`src/rtl/norm_shift32_pkg.sv`:
```
// ============================================================================
// norm_shift32_pkg : shared constants and state encoding for the normalizer
// Rev 1.0
// ============================================================================
`default_nettype none

package norm_shift32_pkg;

  localparam int WIDTH = 32;
  localparam int CNT_W = 5;

  typedef enum logic [1:0] {
    ST_IDLE = 2'd0,
    ST_RUN  = 2'd1,
    ST_FIN  = 2'd2
  } state_t;

  // Amount select for step 0; later steps shift this right by the step index.
  localparam logic [CNT_W-1:0] K_FIRST = 5'b10000;

endpackage

`default_nettype wire

```
`src/rtl/norm_step32.sv`:
```
// ============================================================================
// norm_step32 : one combinational normalization step (conditional shift by k)
// Rev 1.0
// ============================================================================
`default_nettype none

module norm_step32
  import norm_shift32_pkg::*;
(
  input  logic [WIDTH-1:0] i_w,
  input  logic [CNT_W-1:0] i_k,
  input  logic [CNT_W-1:0] i_c,
  output logic [WIDTH-1:0] o_w,
  output logic [CNT_W-1:0] o_c,
  output logic             o_shifted
);

  logic [WIDTH-1:0] w_mask;

  // Mask covers the top k bits; the one-hot select doubles as the amount.
  assign w_mask    = ~({WIDTH{1'b1}} >> i_k);
  assign o_shifted = (i_k != '0) && ((i_w & w_mask) == '0);
  assign o_w       = o_shifted ? (i_w << i_k) : i_w;
  assign o_c       = o_shifted ? (i_c + i_k) : i_c;

endmodule

`default_nettype wire

```
`src/rtl/norm_shift32.sv`:
```
// ============================================================================
// norm_shift32 : iterative 32-bit left normalizer with start/done handshake
// Rev 1.0
// ============================================================================
`default_nettype none

module norm_shift32
  import norm_shift32_pkg::*;
(
  input  logic             CLK,
  input  logic             RST,
  input  logic             START,
  input  logic [WIDTH-1:0] D,
  output logic [WIDTH-1:0] Y,
  output logic [CNT_W-1:0] CNT,
  output logic             ZERO,
  output logic             BUSY,
  output logic             DONE
);

  state_t           r_state;
  state_t           w_state_nxt;
  logic             w_accept;
  logic             w_last;

  logic [2:0]       r_step;
  logic [WIDTH-1:0] r_w;
  logic [CNT_W-1:0] r_c;
  logic             r_zin;
  logic [WIDTH-1:0] r_y;
  logic [CNT_W-1:0] r_cnt;
  logic             r_zero;
  logic             r_busy;
  logic             r_done;

  logic [CNT_W-1:0] w_k;
  logic [WIDTH-1:0] w_w_step;
  logic [CNT_W-1:0] w_c_step;
  logic             w_shifted;
  logic [WIDTH-1:0] w_w_nxt;
  logic [CNT_W-1:0] w_c_nxt;

  assign w_k = K_FIRST >> r_step;

  norm_step32 u_step (
    .i_w       (r_w),
    .i_k       (w_k),
    .i_c       (r_c),
    .o_w       (w_w_step),
    .o_c       (w_c_step),
    .o_shifted (w_shifted)
  );

  assign w_w_nxt = w_shifted ? w_w_step : r_w;
  assign w_c_nxt = w_shifted ? w_c_step : r_c;

  always_ff @(posedge CLK) begin
    if (RST) r_state <= ST_IDLE;
    else     r_state <= w_state_nxt;
  end

  always_comb begin
    w_state_nxt = r_state;
    w_accept    = 1'b0;
    w_last      = 1'b0;
    case (r_state)
      ST_IDLE, ST_FIN: begin
        if (START) begin
          w_accept    = 1'b1;
          w_state_nxt = ST_RUN;
        end else begin
          w_state_nxt = ST_IDLE;
        end
      end
      ST_RUN: begin
        if (r_step == 3'd4) begin
          w_last      = 1'b1;
          w_state_nxt = ST_FIN;
        end
      end
      default: w_state_nxt = ST_IDLE;
    endcase
  end

  // ZERO is staged in r_zin so the visible flag only changes with DONE.
  always_ff @(posedge CLK) begin
    if (RST) begin
      r_step <= '0;
      r_w    <= '0;
      r_c    <= '0;
      r_zin  <= 1'b0;
      r_y    <= '0;
      r_cnt  <= '0;
      r_zero <= 1'b0;
      r_busy <= 1'b0;
      r_done <= 1'b0;
    end else begin
      r_busy <= (w_state_nxt == ST_RUN);
      r_done <= (w_state_nxt == ST_FIN);
      if (w_accept) begin
        r_w    <= D;
        r_c    <= '0;
        r_zin  <= (D == '0);
        r_step <= '0;
      end else if (r_state == ST_RUN) begin
        r_w    <= w_w_nxt;
        r_c    <= w_c_nxt;
        r_step <= r_step + 3'd1;
        if (w_last) begin
          r_y    <= w_w_nxt;
          r_cnt  <= w_c_nxt;
          r_zero <= r_zin;
        end
      end
    end
  end

  assign Y    = r_y;
  assign CNT  = r_cnt;
  assign ZERO = r_zero;
  assign BUSY = r_busy;
  assign DONE = r_done;

endmodule

`default_nettype wire
```
`config.mk`:
```
export PLATFORM = ihp-sg13g2
export DESIGN_NAME = norm_shift32
export DESIGN_NICKNAME = d
export VERILOG_FILES = /design/src/rtl/norm_shift32_pkg.sv /design/src/rtl/norm_step32.sv /design/src/rtl/norm_shift32.sv
export SDC_FILE = /design/constraint.sdc
export NUM_CORES = 1
export LEC_CHECK = 0
export ABC_AREA = 0
export CELL_PAD_IN_SITES_DETAIL_PLACEMENT = 1
export CELL_PAD_IN_SITES_GLOBAL_PLACEMENT = 2
export CORE_MARGIN = 24
export CORE_UTILIZATION = 44
export CTS_CLUSTER_SIZE = 6
export DETAILED_ROUTE_END_ITERATION = 7
export DONT_BUFFER_PORTS = 1
export PLACE_DENSITY_LB_ADDON = 0.12
export SLEW_MARGIN = 25
export SYNTH_ARGS = -nofsm -noshare
export SYNTH_HDL_FRONTEND = slang
export SYNTH_HIERARCHICAL = 1
export SYNTH_SLANG_ARGS = --single-unit
```
`constraint.sdc`:
```
create_clock -name CLK -period 6.75 [get_ports CLK]
set_clock_uncertainty 0.2 [all_clocks]
set_input_delay 1.0125 -clock CLK [delete_from_list [all_inputs] [get_ports CLK]]
set_output_delay 1.0125 -clock CLK [all_outputs]
set_load 0.01 [all_outputs]
```
== Yosys cells after proc, flatten, opt, wreduce, memory -nomap -nowiden ==
Cells that the tools add are included.
W data, S select, Z words.
Operators by class
  $add $sub $neg: 2
  shift operators: 3
  equality and inequality tests: 5
  reduce and logical (&&, ||, !) cells: 9
  bitwise logic cells: 3
  mux-type cells: 11
Operators with widths (count)
  $mux W32: 3
  $logic_not A32 Y1: 2
  $and A32 B32 Y32: 1
  $not A32 Y32: 1
  $shl A32 B5 Y32: 1
  $shr A32 B5 Y32 const A: 1
  $add A5 B5 Y5: 1
  $mux W1: 5
  $mux W5: 1
  $reduce_bool A5 Y1: 1
  $shr A5 B3 Y5 const A: 1
  $eq A2 B1 Y1 const B: 2
  $eq A2 B2 Y1 const B: 2
  $pmux W2 S2: 1
  $reduce_or A2 Y1: 2
  $add A3 B1 Y3 const B: 1
  $eq A3 B3 Y1 const B: 1
  $reduce_and A3 Y1: 1
  $logic_not A2 Y1: 1
  $mux W2: 1
  $reduce_bool A2 Y1: 1
  $logic_and A1 B1 Y1: 1
  $not A1 Y1: 1
Storage, ports and cells
  logic and storage cells: 43
  output and inout port bits: 40
  input port bits: 35
  register bits: 83

== Logic depth before layout (Yosys ltp) ==
Gate-level depths: netlist of run 1.
  depth in word-level cells: 9
  mapped depth: 18
  gate-level depth less buffers: 12

== By module ==
Netlist of run 1, hierarchy kept.
Modules (own cells, without submodules)
  norm_shift32: area each 8326.3 µm², instances 1, sequential area each 3968.1 µm², cells an instance 455
  norm_step32: area each 4588.2 µm², instances 1, sequential area each 0.0 µm², cells an instance 361

== Worst setup path before layout of run 1 ==
No wires, ideal clock.
  kind: reg2reg
  start: reg r_step[2]
  end: reg r_w[25]
  clock period less this slack: 2.291 ns
  arrival: 1.961 ns
  setup time: 0.130 ns
  buffers on the path: 6
  path slack: 4.459 ns
  stages on the path, launching flop included: 18
  required time: 6.420 ns
  path through: dfrbpq_1 -> inv_1 -> nor3_1 -> buf_16 -> buf_16 -> nor3_1 -> a221oi_1 -> and4_1 -> nand4_1 -> buf_4 -> inv_4 -> buf_8 -> nand3b_1 -> buf_8 -> buf_16 -> mux2_1 -> nor2_1 -> nor3_1
On the way
  cells in the longest elaborated chain, start to end: 9
  elaborated cells on any way between the ends: 11
  those cells by class: 3 x shift; 3 x mux; 2 x bitwise; 3 x reduce/logical
RTL lines
  start: declaration: RTL line norm_shift32.sv:26  | logic [2:0] r_step;
  start signal: assignment: RTL line norm_shift32.sv:108  | r_step <= r_step + 3'd1;
  $shr A5 B3 Y5 (*): RTL line norm_shift32.sv:43  | assign w_k = K_FIRST >> r_step;
  via w_k[0]: RTL line norm_shift32.sv:36  | logic [CNT_W-1:0] w_k;
  $shr A32 B5 Y32: RTL line norm_step32.sv:21  | assign w_mask = ~({WIDTH{1'b1}} >> i_k);
  $not A32 Y32: RTL line norm_step32.sv:21
  $and A32 B32 Y32: RTL line norm_step32.sv:22  | assign o_shifted = (i_k != '0) && ((i_w & w_mask) == '0);
  $logic_not A32 Y1: RTL line norm_step32.sv:22
  $logic_and A1 B1 Y1 (*): RTL line norm_step32.sv:22
  via w_shifted: RTL line norm_shift32.sv:39  | logic w_shifted;
  $mux W32 (*): RTL line norm_shift32.sv:54  | assign w_w_nxt = w_shifted ? w_w_step : r_w;
  $mux W32 (*): RTL line norm_shift32.sv:105  | end else if (r_state == ST_RUN) begin
  $mux W32 (*): RTL line norm_shift32.sv:100  | if (w_accept) begin
  end signal: assignment: RTL line norm_shift32.sv:106  | r_w <= w_w_nxt;
  end: declaration: RTL line norm_shift32.sv:27  | logic [WIDTH-1:0] r_w;
Mark *: on every way through the listed nets, which the timed path passes. The rest lies on a longest branch. The select of a mux whose other input is x is not followed.
A chain may end at the register's enable or synchronous reset.

== Worst setup path after layout of run 1 ==
  start: reg r_step[0]
  end: reg r_w[25]
The elaborated chain is that of the path after synthesis.

==> results by group, run 1 <==
Synth
  • Ys Warns: 4
  • Mux cell area share after synthesis: roughly a quarter
  • Cell Area, Synth: about 13000 sq um
  • Seq cells post-synth: approximately 80
  • Synth cell count leaders: 142 x mux2_1, 134 x nor2_1, 81 x dfrbpq_1, 63 x nor3_1, 59 x nand2_1
  • Largest area contributor in the netlist: dfrbpq_1
  • Post-synthesis cell type count: 40
  • Largest family of logic cells by synthesized area: simple AND/OR/NAND/NOR gates
  • Xor/xnor share of the synthesized area: around 1.2%
  • Mean post-synth cell area: 15.8 sq um
  • Share of Yosys cell area claimed by the top area cell type: slightly above 30%
  • Count leader, synth: mux2_1
  • Complex-gate fraction of the synthesized area: 8.48%
  • Top_reg_cell synth: dfrbpq_1
  • Top cells by area, synth: dfrbpq_1 31%, mux2_1 20%, nor2_1 7.5%, nor3_1 4.4%, mux4_1 3.8%
  • Cells after Synth: roughly 820
  • Simple-gate portion of the synthesized area: between 20% and 30%
  • Sequential share of the synthesized area: a little under a third

STA
  • Slew HR: between 70% and 80%
  • Pins Over Slew Limit: 0
  • Tmin final: 3.51 ns
  • RSZ-0062 raised after global routing: no
  • Fmax: between 200 and 300 MHz
  • Final setup vio count: 0
  • Worst Max-Slew Pin Slew: a little over 0.6 ns
  • Max-fanout violation count: 1
  • Final WS setup: around 3.2 ns
  • Setup TNS: 0 ns
  • Period utilization: between 50% and 60%
  • Final Hold Vio Count: 0

Routing
  • Post-route ant nets: 0
  • Wire per inst: ~35 microns
  • Drt via density: approximately 6.6
  • Residual DRC count: 0
  • Vias: about 6200
  • Initial DRC count: slightly above 300
  • Post-Route WL: about 32000 microns
  • DR pass1 iterations: 5

Floorplan
  • N_taps: 0
  • Full die area: between 40000 and 50000 sq um
  • Height of the die: roughly 220 microns
  • Initial Util: approximately 45%
  • # rows: 44
  • CORE AREA: roughly 28000 sq um
  • Top-Level Pins: 75
  • Die width: 219 microns

CTS
  • Clock sinks: 81
  • CTS clk-pin slew, worst paths: approximately 0.030 ns
  • Clk buf depth: 2
  • CTS tree: built
  • Clk Latency, worst-skew pair: ~0.30 ns
  • Post-CTS sizing: 0
  • CTS Hold Buffers Added: 0
  • Setup Buffers After CTS: 0
  • # H-tree levels: 4
  • Root buf cell: buf_8
  • Num CTS Buffers: 17

Final layout
  • Util after Layout: about half
  • Layout Nets: 954
  • Ant. Diodes: 0
  • Syn-to-layout area delta: 5.93%
  • Area occupied by multi-input gates: around 7600 sq um
  • Fill cells: just under 2000
  • Final Non-Filler Cells: roughly 930
  • Design area: between 10000 and 15000 sq um
  • Sequential cell area: between 3000 and 4000 sq um
  • Share of post-route cells with drive strength above 1: under 10%

Global route
  • Gr ovfl total: 0
  • First-pass GRT wire length: about 49000 microns
  • Total GRT Usage: under 10%
  • Largest net degree at the start of global routing: 76
  • Vias in the first global route: about 6500
  • Initial antenna violation count: 0

Place
  • Post-Place Cells: 900
  • Buffers on Ports: 0
  • Placed Instance Area: about 13000 sq um
  • DP HPWL: ~26000 microns
  • Worst slack, placed: around 3.2 ns
  • Gpl congestion: 0.521

Worst setup path
  • Critical Path Fanout Max: 8
  • Crit Path Category: register to register
  • Slowest stage cell on the critical path: nand4_1
  • Critical Path Max Stage Delay: between 0.4 and 0.5 ns
  • Critical Path Sink Type: register
  • Reg2reg end: r_w[25]
  • R2R Setup Slk: roughly 3.2 ns
  • WP buf/inv: 8
  • Cells along the critical path: buf_1, nor3_1, buf_1, buf_1, buf_1, a21oi_1, a21oi_1, or4_1, nand2_1, nand4_1, inv_4, nand3b_1, buf_1, buf_1, buf_1, mux2_1, nor2_1, nor3_1
  • Start of the worst register-to-register path: r_step[0]
  • Delay-heaviest family, CP: buffers and inverters
  • Worst Setup Start Kind: register
  • Crit path DAT: 3.48 ns
  • Top cell by count, worst path: buf_1
  • Worst Path Required: between 6 and 7 ns
  • R2R depth: 18

Hold path
  • Hold Crit Class: register to register
  • Worst Min Path Start: r_zin
  • Worst Hold Depth: 2
  • Hold endpoint: ZERO

Outcome
  • Failing checks: max-fanout violations
  • Outcome: finished, violations left

Pwr
  • Max IR drop VDD: between 1 and 1.5 mV
  • Leakage: ~900 nW
  • Pwr dens: roughly 100 nW/um^2

Job
  • Max Cap Viol: 0
[report_power, final]
group | total [mW] | switching, mW | internal [mW]
clock network | 0.540 | 0.178 | 0.362
registers | 0.690 | 0.0206 | 0.670
logic | 0.189 | 0.107 | 0.0813
total | 1.42 | 0.306 | 1.11
[worst reg2reg max path: stages, from the launching register on]
cell,delay [ns]
dfrbpq_1,0.18
buf_1,0.16
nor3_1,0.15
buf_1,0.14
buf_1,0.18
buf_1,0.20
a21oi_1,0.10
a21oi_1,0.08
or4_1,0.25
nand2_1,0.06
nand4_1,0.42
inv_4,0.12
nand3b_1,0.21
buf_1,0.18
buf_1,0.21
buf_1,0.23
mux2_1,0.19
nor2_1,0.04
nor3_1,0.08
[cell usage in the layout, fill, tap and decap left out]
cell type,instances
a221oi_1,10
a22oi_1,11
and3_2,1
buf_16,16
nor2b_2,2
nand2_2,2
nor3_1,63
or3_1,2
a21oi_1,35
nor4_1,10
nand4_1,1
dfrbpq_1,81
nand3b_1,2
inv_4,1
xnor2_1,7
nand2b_1,4
a21o_1,4
o21ai_1,51
tiehi,81
and2_1,10
and4_1,3
nor2b_1,3
nor2_1,134
inv_2,3
nor3_2,20
or2_1,3
buf_1,76
nor2_2,35
buf_8,1
and3_1,5
mux2_1,142
or4_1,1
nand2_1,59
inv_1,27
nand3_1,7
xor2_1,4
mux2_2,2
mux4_1,13
[worst max-delay path by stage]
stage	from	endpoint	slack, ns	cells after the start
after global routing	r_step[0]	r_w[21]	2.92	18
after global placement	r_step[0]	r_w[18]	3.40	18
after floorplan	r_step[2]	r_w[25]	4.46	17
after CTS	r_step[0]	r_w[18]	3.21	18
after detailed placement	r_step[0]	r_w[18]	3.24	18
final	r_step[0]	r_w[25]	3.24	18
[routing by layer]
layer / wire, microns / global-route usage [%] / vias up
Metal4: 1030 / 0.110 / 2
Metal3: 14600 / 14.6 / 167
Metal1: - / - / 3064
Metal2: 16600 / 22.2 / 2945
Metal5: 50 / 0 / -
[sequential cells by signal (all words and copies together) (netlist names)]
register,count
r_c,5
r_w,32
CNT,5
Y,32
ZERO,1
r_step,3
r_state,2
r_zin,1
[logic make-up after synthesis]
group	count (synthesis)
and+or+nand+nor	367
muxes	157
AOI/OAI and AO/OA	111
buffers and inverters	88
DFF	81
xor gates and xnor gates	11
other	1
[per-stage QoR]
step / total power, mW / hold slack (ns)
2_1_floorplan: 0.840 / 0.0734
3_3_place_gp: 0.877 / 0.0893
3_5_place_dp: 0.881 / 0.0896
4_1_cts: 1.43 / 0.106
5_1_grt: 1.47 / 0.135
6_report: 1.42 / 0.0967
[area by class of cell]
type | instances | share of cell area [%]
clock buffers | 17 | 5.48
flip-flops and latches | 81 | 29.0
clock inverters | 15 | 0.597
multi-input cells | 646 | 55.9
inverters | 16 | 0.716
repair buffers | 76 | 4.03
tie cells | 81 | 4.30
Power figures use the tool's default switching activity.
==> run 2, diff against run 1 <==
--- a/config.mk
+++ b/config.mk
@@ -9,7 +9,7 @@
 export CELL_PAD_IN_SITES_DETAIL_PLACEMENT = 1
 export CELL_PAD_IN_SITES_GLOBAL_PLACEMENT = 2
 export CORE_MARGIN = 24
-export CORE_UTILIZATION = 44
+export CORE_UTILIZATION = 39
 export CTS_CLUSTER_SIZE = 6
 export DETAILED_ROUTE_END_ITERATION = 7
 export DONT_BUFFER_PORTS = 1
==> constraint.sdc (replaced) <==
create_clock -name CLK -period 3 [get_ports CLK]
set_clock_uncertainty 0.2 [all_clocks]
set_input_delay 0.45 -clock CLK [delete_from_list [all_inputs] [get_ports CLK]]
set_output_delay 0.45 -clock CLK [all_outputs]
set_load 0.01 [all_outputs]
==> run 2 against run 1 <==
Net effect:
- the flow still finishes with violations (max-fanout violations)
- register-to-register slack got worse by 3.0 ns
- highest routed layer is now Metal4
- core utilization shrank 4.9 points
- maximum frequency increased by 25%
- first-iteration DRC count shrank 0.66%
==> results by group, run 2 (same netlist as run 1, synthesis figures left out) <==
Place
  • Gpl congestion: between 0.4 and 0.5
  • DP HPWL: around 26000 microns
  • Buffers on Ports: 0

Worst setup path
  • Worst Path Required: approximately 3 ns
  • Critical Path Fanout Max: 8
  • Cells along the critical path: inv_1, nor3_1, buf_2, buf_2, buf_1, buf_1, mux2_1, mux4_1, nor3_1, a221oi_1, mux2_1, mux2_1, nor2_2, nor3_1
  • Worst Setup Start Kind: register
  • Critical Path Sink Type: register
  • Critical Path Max Stage Delay: approximately 0.27 ns
  • R2R Setup Slk: about 0.19 ns
  • R2R depth: 14
  • Start of the worst register-to-register path: r_step[2]
  • Crit Path Category: register to register
  • Reg2reg end: Y[26]
  • Slowest stage cell on the critical path: nor3_1
  • Crit path DAT: roughly 2.8 ns

Global route
  • Total GRT Usage: 8.38%
  • Vias in the first global route: around 6600
  • First-pass GRT wire length: 49500 microns
  • Largest net degree at the start of global routing: 76
  • Initial antenna violation count: 0
  • Gr ovfl total: 0

Hold path
  • Hold Crit Class: primary input to register
  • Hold endpoint: CNT[0]
  • Worst Min Path Start: RST
  • Worst Hold Depth: 1

Final layout
  • Syn-to-layout area delta: 8.29%
  • Commonest cells after routing, fill and taps aside: 142 x mux2_1, 134 x nor2_1, 81 x dfrbpq_1, 81 x tiehi, 70 x buf_1
  • Share of post-route cells with drive strength above 1: about a tenth
  • Layout Nets: 973
  • Commonest non-fill, non-tap cell in the layout: mux2_1
  • Util after Layout: a little over two fifths
  • Ant. Diodes: 0

Routing
  • Residual DRC count: 0
  • Wire per inst: around 35 microns
  • Drt via density: approximately 6.5
  • Post-Route WL: ~33000 microns
  • Post-route ant nets: 0
  • Vias: roughly 6200
  • DR pass1 iterations: 4
  • Initial DRC count: 300

Floorplan
  • CORE AREA: ~32000 sq um
  • Height of the die: 230 microns
  • # rows: 47
  • Full die area: between 50000 and 60000 sq um
  • Die width: 230 microns
  • Initial Util: 40.0%
  • N_taps: 0
  • Top-Level Pins: 75

CTS
  • Clk Latency, worst-skew pair: between 0.3 and 0.4 ns
  • Root buf cell: buf_8
  • CTS clk-pin slew, worst paths: 0.03 ns
  • Num CTS Buffers: 17
  • Setup Buffers After CTS: 0
  • Clk buf depth: 2
  • # H-tree levels: 4
  • Clock sinks: 81
  • CTS tree: built

STA
  • Tmin final: between 2 and 3 ns
  • Max-fanout violation count: 1
  • RSZ-0062 raised after global routing: no
  • Period utilization: about 94%
  • Slew HR: roughly four fifths
  • Final Hold Vio Count: 0
  • Fmax: 356 MHz
  • Pins Over Slew Limit: 0
  • Final setup vio count: 0
  • Worst Max-Slew Pin Slew: approximately 0.53 ns
  • Hold_ws: 0.0169 ns
  • Setup TNS: 0 ns

Outcome
  • Outcome: finished, violations left
  • Failing checks: max-fanout violations

Pwr
  • Pwr dens: 229 nW/um^2
  • Leakage: ~1100 nW
  • Max IR drop VDD: between 5 and 6 mV

Job
  • Max Cap Viol: 0
run 2: report_power, final:
part | switching, mW | total [mW] | internal [mW]
clock | 0.400 | 1.22 | 0.815
combinational | 0.243 | 0.435 | 0.192
sequential | 0.0466 | 1.55 | 1.51
total | 0.690 | 3.20 | 2.51
run 2: layout make-up:
type / count / area (sq um)
sequential: 81 / 3970
clock inverter: 15 / 81.6
clock buffer: 17 / 749
inverter: 16 / 98.0
fill: 2287 / 18300
tie: 81 / 588
multi-input combinational: 646 / 7650
timing repair buffer: 95 / 849
run 2: per-layer routing:
metal   routed length [microns]  vias up  GRT usage [%]
Metal1                        -     3111              -
Metal2                    17100     2988           20.3
Metal3                    15600      104           13.8
Metal4                      732        0          0.117
Metal5                        0        -              0
run 2: what timing repair did:
item	CTS	global route
gates resized for setup	0	2
setup endpoints to repair	0	19
hold buffers	0	11
hold endpoints to repair	0	7
run 2: worst max-delay path: cells and delay by family, from the launching register on:
kind | cells | cell delay [ns]
simple gates | 4 | 0.49
flops | 1 | 0.22
buf+inv | 5 | 0.87
mux | 4 | 0.80
compound gates | 1 | 0.09
run 2: metrics by stage:
| stage | worst slack, ns | area, sq um | std cells | power (mW) |
|---|---|---|---|---|
| 3_3_place_gp | 0.316 | 13000 | 908 | 1.98 |
| 6_report | 0.192 | 14000 | 951 | 3.20 |
| 3_5_place_dp | 0.244 | 13000 | 908 | 1.98 |
| 5_1_grt | 0.00792 | 14000 | 951 | 3.34 |
| 4_1_cts | 0.201 | 13800 | 940 | 3.22 |
| 2_1_floorplan | 0.709 | 13500 | 896 | 1.89 |
run 2: worst max-delay path by stage:
stage	from	end	slack, ns	cells after the start
final	r_step[2]	Y[26]	0.19	14
after global routing	r_step[2]	r_w[23]	0.008	13
after global placement	r_step[2]	Y[26]	0.32	14
after CTS	r_step[1]	Y[26]	0.20	15
after detailed placement	r_step[1]	Y[26]	0.24	15
after floorplan	r_step[2]	r_w[25]	0.71	17
==> run 3, diff against run 2 <==
--- a/config.mk
+++ b/config.mk
@@ -13,6 +13,7 @@
 export CTS_CLUSTER_SIZE = 6
 export DETAILED_ROUTE_END_ITERATION = 7
 export DONT_BUFFER_PORTS = 1
+export MAX_ROUTING_LAYER = Metal4
 export PLACE_DENSITY_LB_ADDON = 0.12
 export SLEW_MARGIN = 25
 export SYNTH_ARGS = -nofsm -noshare
==> run 3 against run 2 <==
Net effect:
- the run still ends with max-fanout violations unresolved
- cell count down 0.11%
- clock-buffer cell count unchanged
- routed wire length down 0.28%
- largest power group unchanged
==> results by group, run 3 (same netlist as run 1, synthesis figures left out) <==
Outcome
  • Outcome: finished, violations left
  • Failing checks: max-fanout violations

Place
  • DP HPWL: ~26000 microns
  • Gpl congestion: about 0.60
  • Worst slack, placed: around 0.24 ns
  • Placed Instance Area: approximately 13000 sq um
  • Buffers on Ports: 0

Floorplan
  • Top-Level Pins: 75
  • N_taps: 0
  • Die width: 230 microns
  • Height of the die: 230 microns
  • # rows: 47
  • Full die area: roughly 53000 sq um
  • CORE AREA: 32300 sq um
  • Initial Util: approximately two fifths

STA
  • Slew HR: around four fifths
  • Pins Over Slew Limit: 0
  • Final WS setup: around 0.22 ns
  • Worst Max-Slew Pin Slew: roughly 0.55 ns
  • Max-fanout violation count: 2
  • Setup TNS: 0 ns
  • RSZ-0062 raised after global routing: no
  • Period utilization: 92.7%
  • Tmin final: approximately 2.8 ns
  • Final Hold Vio Count: 0
  • Fmax: roughly 360 MHz
  • Final setup vio count: 0

Worst setup path
  • Reg2reg end: Y[26]
  • Critical Path Sink Type: register
  • R2R depth: 14
  • Critical Path Max Stage Delay: between 0.2 and 0.3 ns
  • Crit path capture: Y[26]
  • Crit path from: r_step[2]
  • Worst Path Required: roughly 3.0 ns
  • Crit path DAT: approximately 2.8 ns
  • Crit Path Category: register to register
  • R2R Setup Slk: roughly 0.22 ns
  • Critical Path Fanout Max: 8
  • Worst Setup Start Kind: register
  • Cells along the critical path: inv_1, nor3_1, buf_2, buf_2, buf_1, buf_1, mux2_1, mux4_1, nor3_1, a221oi_1, mux2_1, mux2_1, nor2_2, nor3_1
  • Slowest stage cell on the critical path: nor3_1
  • Start of the worst register-to-register path: r_step[2]

Pwr
  • Leakage: about 1100 nW
  • Max IR drop VDD: between 5 and 6 mV
  • Pwr dens: about 230 nW/um^2

Final layout
  • Ant. Diodes: 0
  • Commonest non-fill, non-tap cell in the layout: mux2_1
  • Commonest cells after routing, fill and taps aside: 142 x mux2_1, 134 x nor2_1, 81 x dfrbpq_1, 81 x tiehi, 71 x buf_1
  • Layout Nets: ~970
  • Design area: 14000 sq um
  • Util after Layout: between 40% and 50%
  • Fill cells: 2287
  • Syn-to-layout area delta: 8.15%
  • Share of post-route cells with drive strength above 1: approximately a tenth

Routing
  • Wire per inst: between 30 and 40 microns
  • DR pass1 iterations: 4
  • Post-route ant nets: 0
  • Metal3 WL: approximately 15000 microns
  • Drt via density: approximately 6.6
  • Residual DRC count: 0
  • Post-Route WL: between 30000 and 40000 microns
  • Vias: 6263
  • Metal4 wire len: approximately 930 microns
  • WL Metal2: approximately 17000 microns
  • Initial DRC count: 295

CTS
  • Root buf cell: buf_8
  • # H-tree levels: 4
  • Setup Buffers After CTS: 0
  • Clk Latency, worst-skew pair: roughly 0.32 ns
  • CTS tree: built
  • Clock sinks: approximately 80
  • CTS clk-pin slew, worst paths: about 0.030 ns
  • Clk buf depth: 2
  • Num CTS Buffers: 17

Global route
  • Initial antenna violation count: 0
  • Total GRT Usage: a little under an eighth
  • Vias in the first global route: roughly 6700
  • Gr ovfl total: 0
  • First-pass GRT wire length: between 40000 and 50000 microns
  • Largest net degree at the start of global routing: 76

Job
  • Max Cap Viol: 0

Hold path
  • Hold Crit Class: primary input to register
==> run 3: cell types whose count changed in the layout (fill, tap and decap cells not counted), sizes merged <==
cell / delta
dlygate4sd3: -1
==> run 3: repair_timing <==
| action | 4_1_cts | 5_1_grt |
|---|---|---|
| hold buffers | 0 | 10 |
| gates resized for setup | 0 | 1 |
| endpoints found under the hold margin | 0 | 8 |
| endpoints found under the setup margin | 0 | 15 |
==> run 3: layout make-up <==
cell class                      instances  area (sq um)  share of cell area (%)
Clock inverter                         15          81.6                   0.585
Multi-Input combinational cell        646          7650                    54.8
Clock buffer                           17           749                    5.37
Timing Repair Buffer                   94           831                    5.95
Tie cell                               81           588                    4.21
Sequential cell                        81          3970                    28.4
Inverter                               16          98.0                   0.701
==> run 3: critical path, delay by kind of cell, from the launching register on <==
kind                   cells  cell delay [ns]
and+or+nand+nor            4             0.50
buffers and inverters      5             0.85
AOI/OAI and AO/OA          1             0.09
DFF                        1             0.22
muxes                      4             0.80
==> run 3: per-layer routing <==
metal / global-route usage [%] / share of wire, %
Metal2: 20.3 / 51
Metal5: - / 0
Metal4: 0.0670 / 2.8
Metal3: 13.8 / 47
==> run 3: power breakdown <==
group | internal, mW | total (mW) | switching [mW]
Sequential | 1.51 | 1.55 | 0.0468
Combinational | 0.191 | 0.433 | 0.241
Clock | 0.815 | 1.22 | 0.400
==> run 3: how the worst min path moves through the flow <==
stage,start,slack [ns],depth (start not counted),endpoint
after detailed placement,r_zin,0.1,2,ZERO
after global routing,D[21],-0.002,2,r_w[21]
after global placement,r_zin,0.09,2,ZERO
after CTS,RST,0.02,1,Y[31]
after floorplan,r_zin,0.07,2,ZERO
final,RST,0.02,1,CNT[0]
==> run 3: stage by stage <==
step | hold slack, ns | cells | total power [mW]
floorplan | 0.0734 | 896 | 1.89
global placement | 0.0895 | 908 | 1.98
detailed placement | 0.0990 | 908 | 1.98
CTS | 0.0211 | 940 | 3.22
global route | -0.00245 | 950 | 3.34
finish | 0.0156 | 950 | 3.20
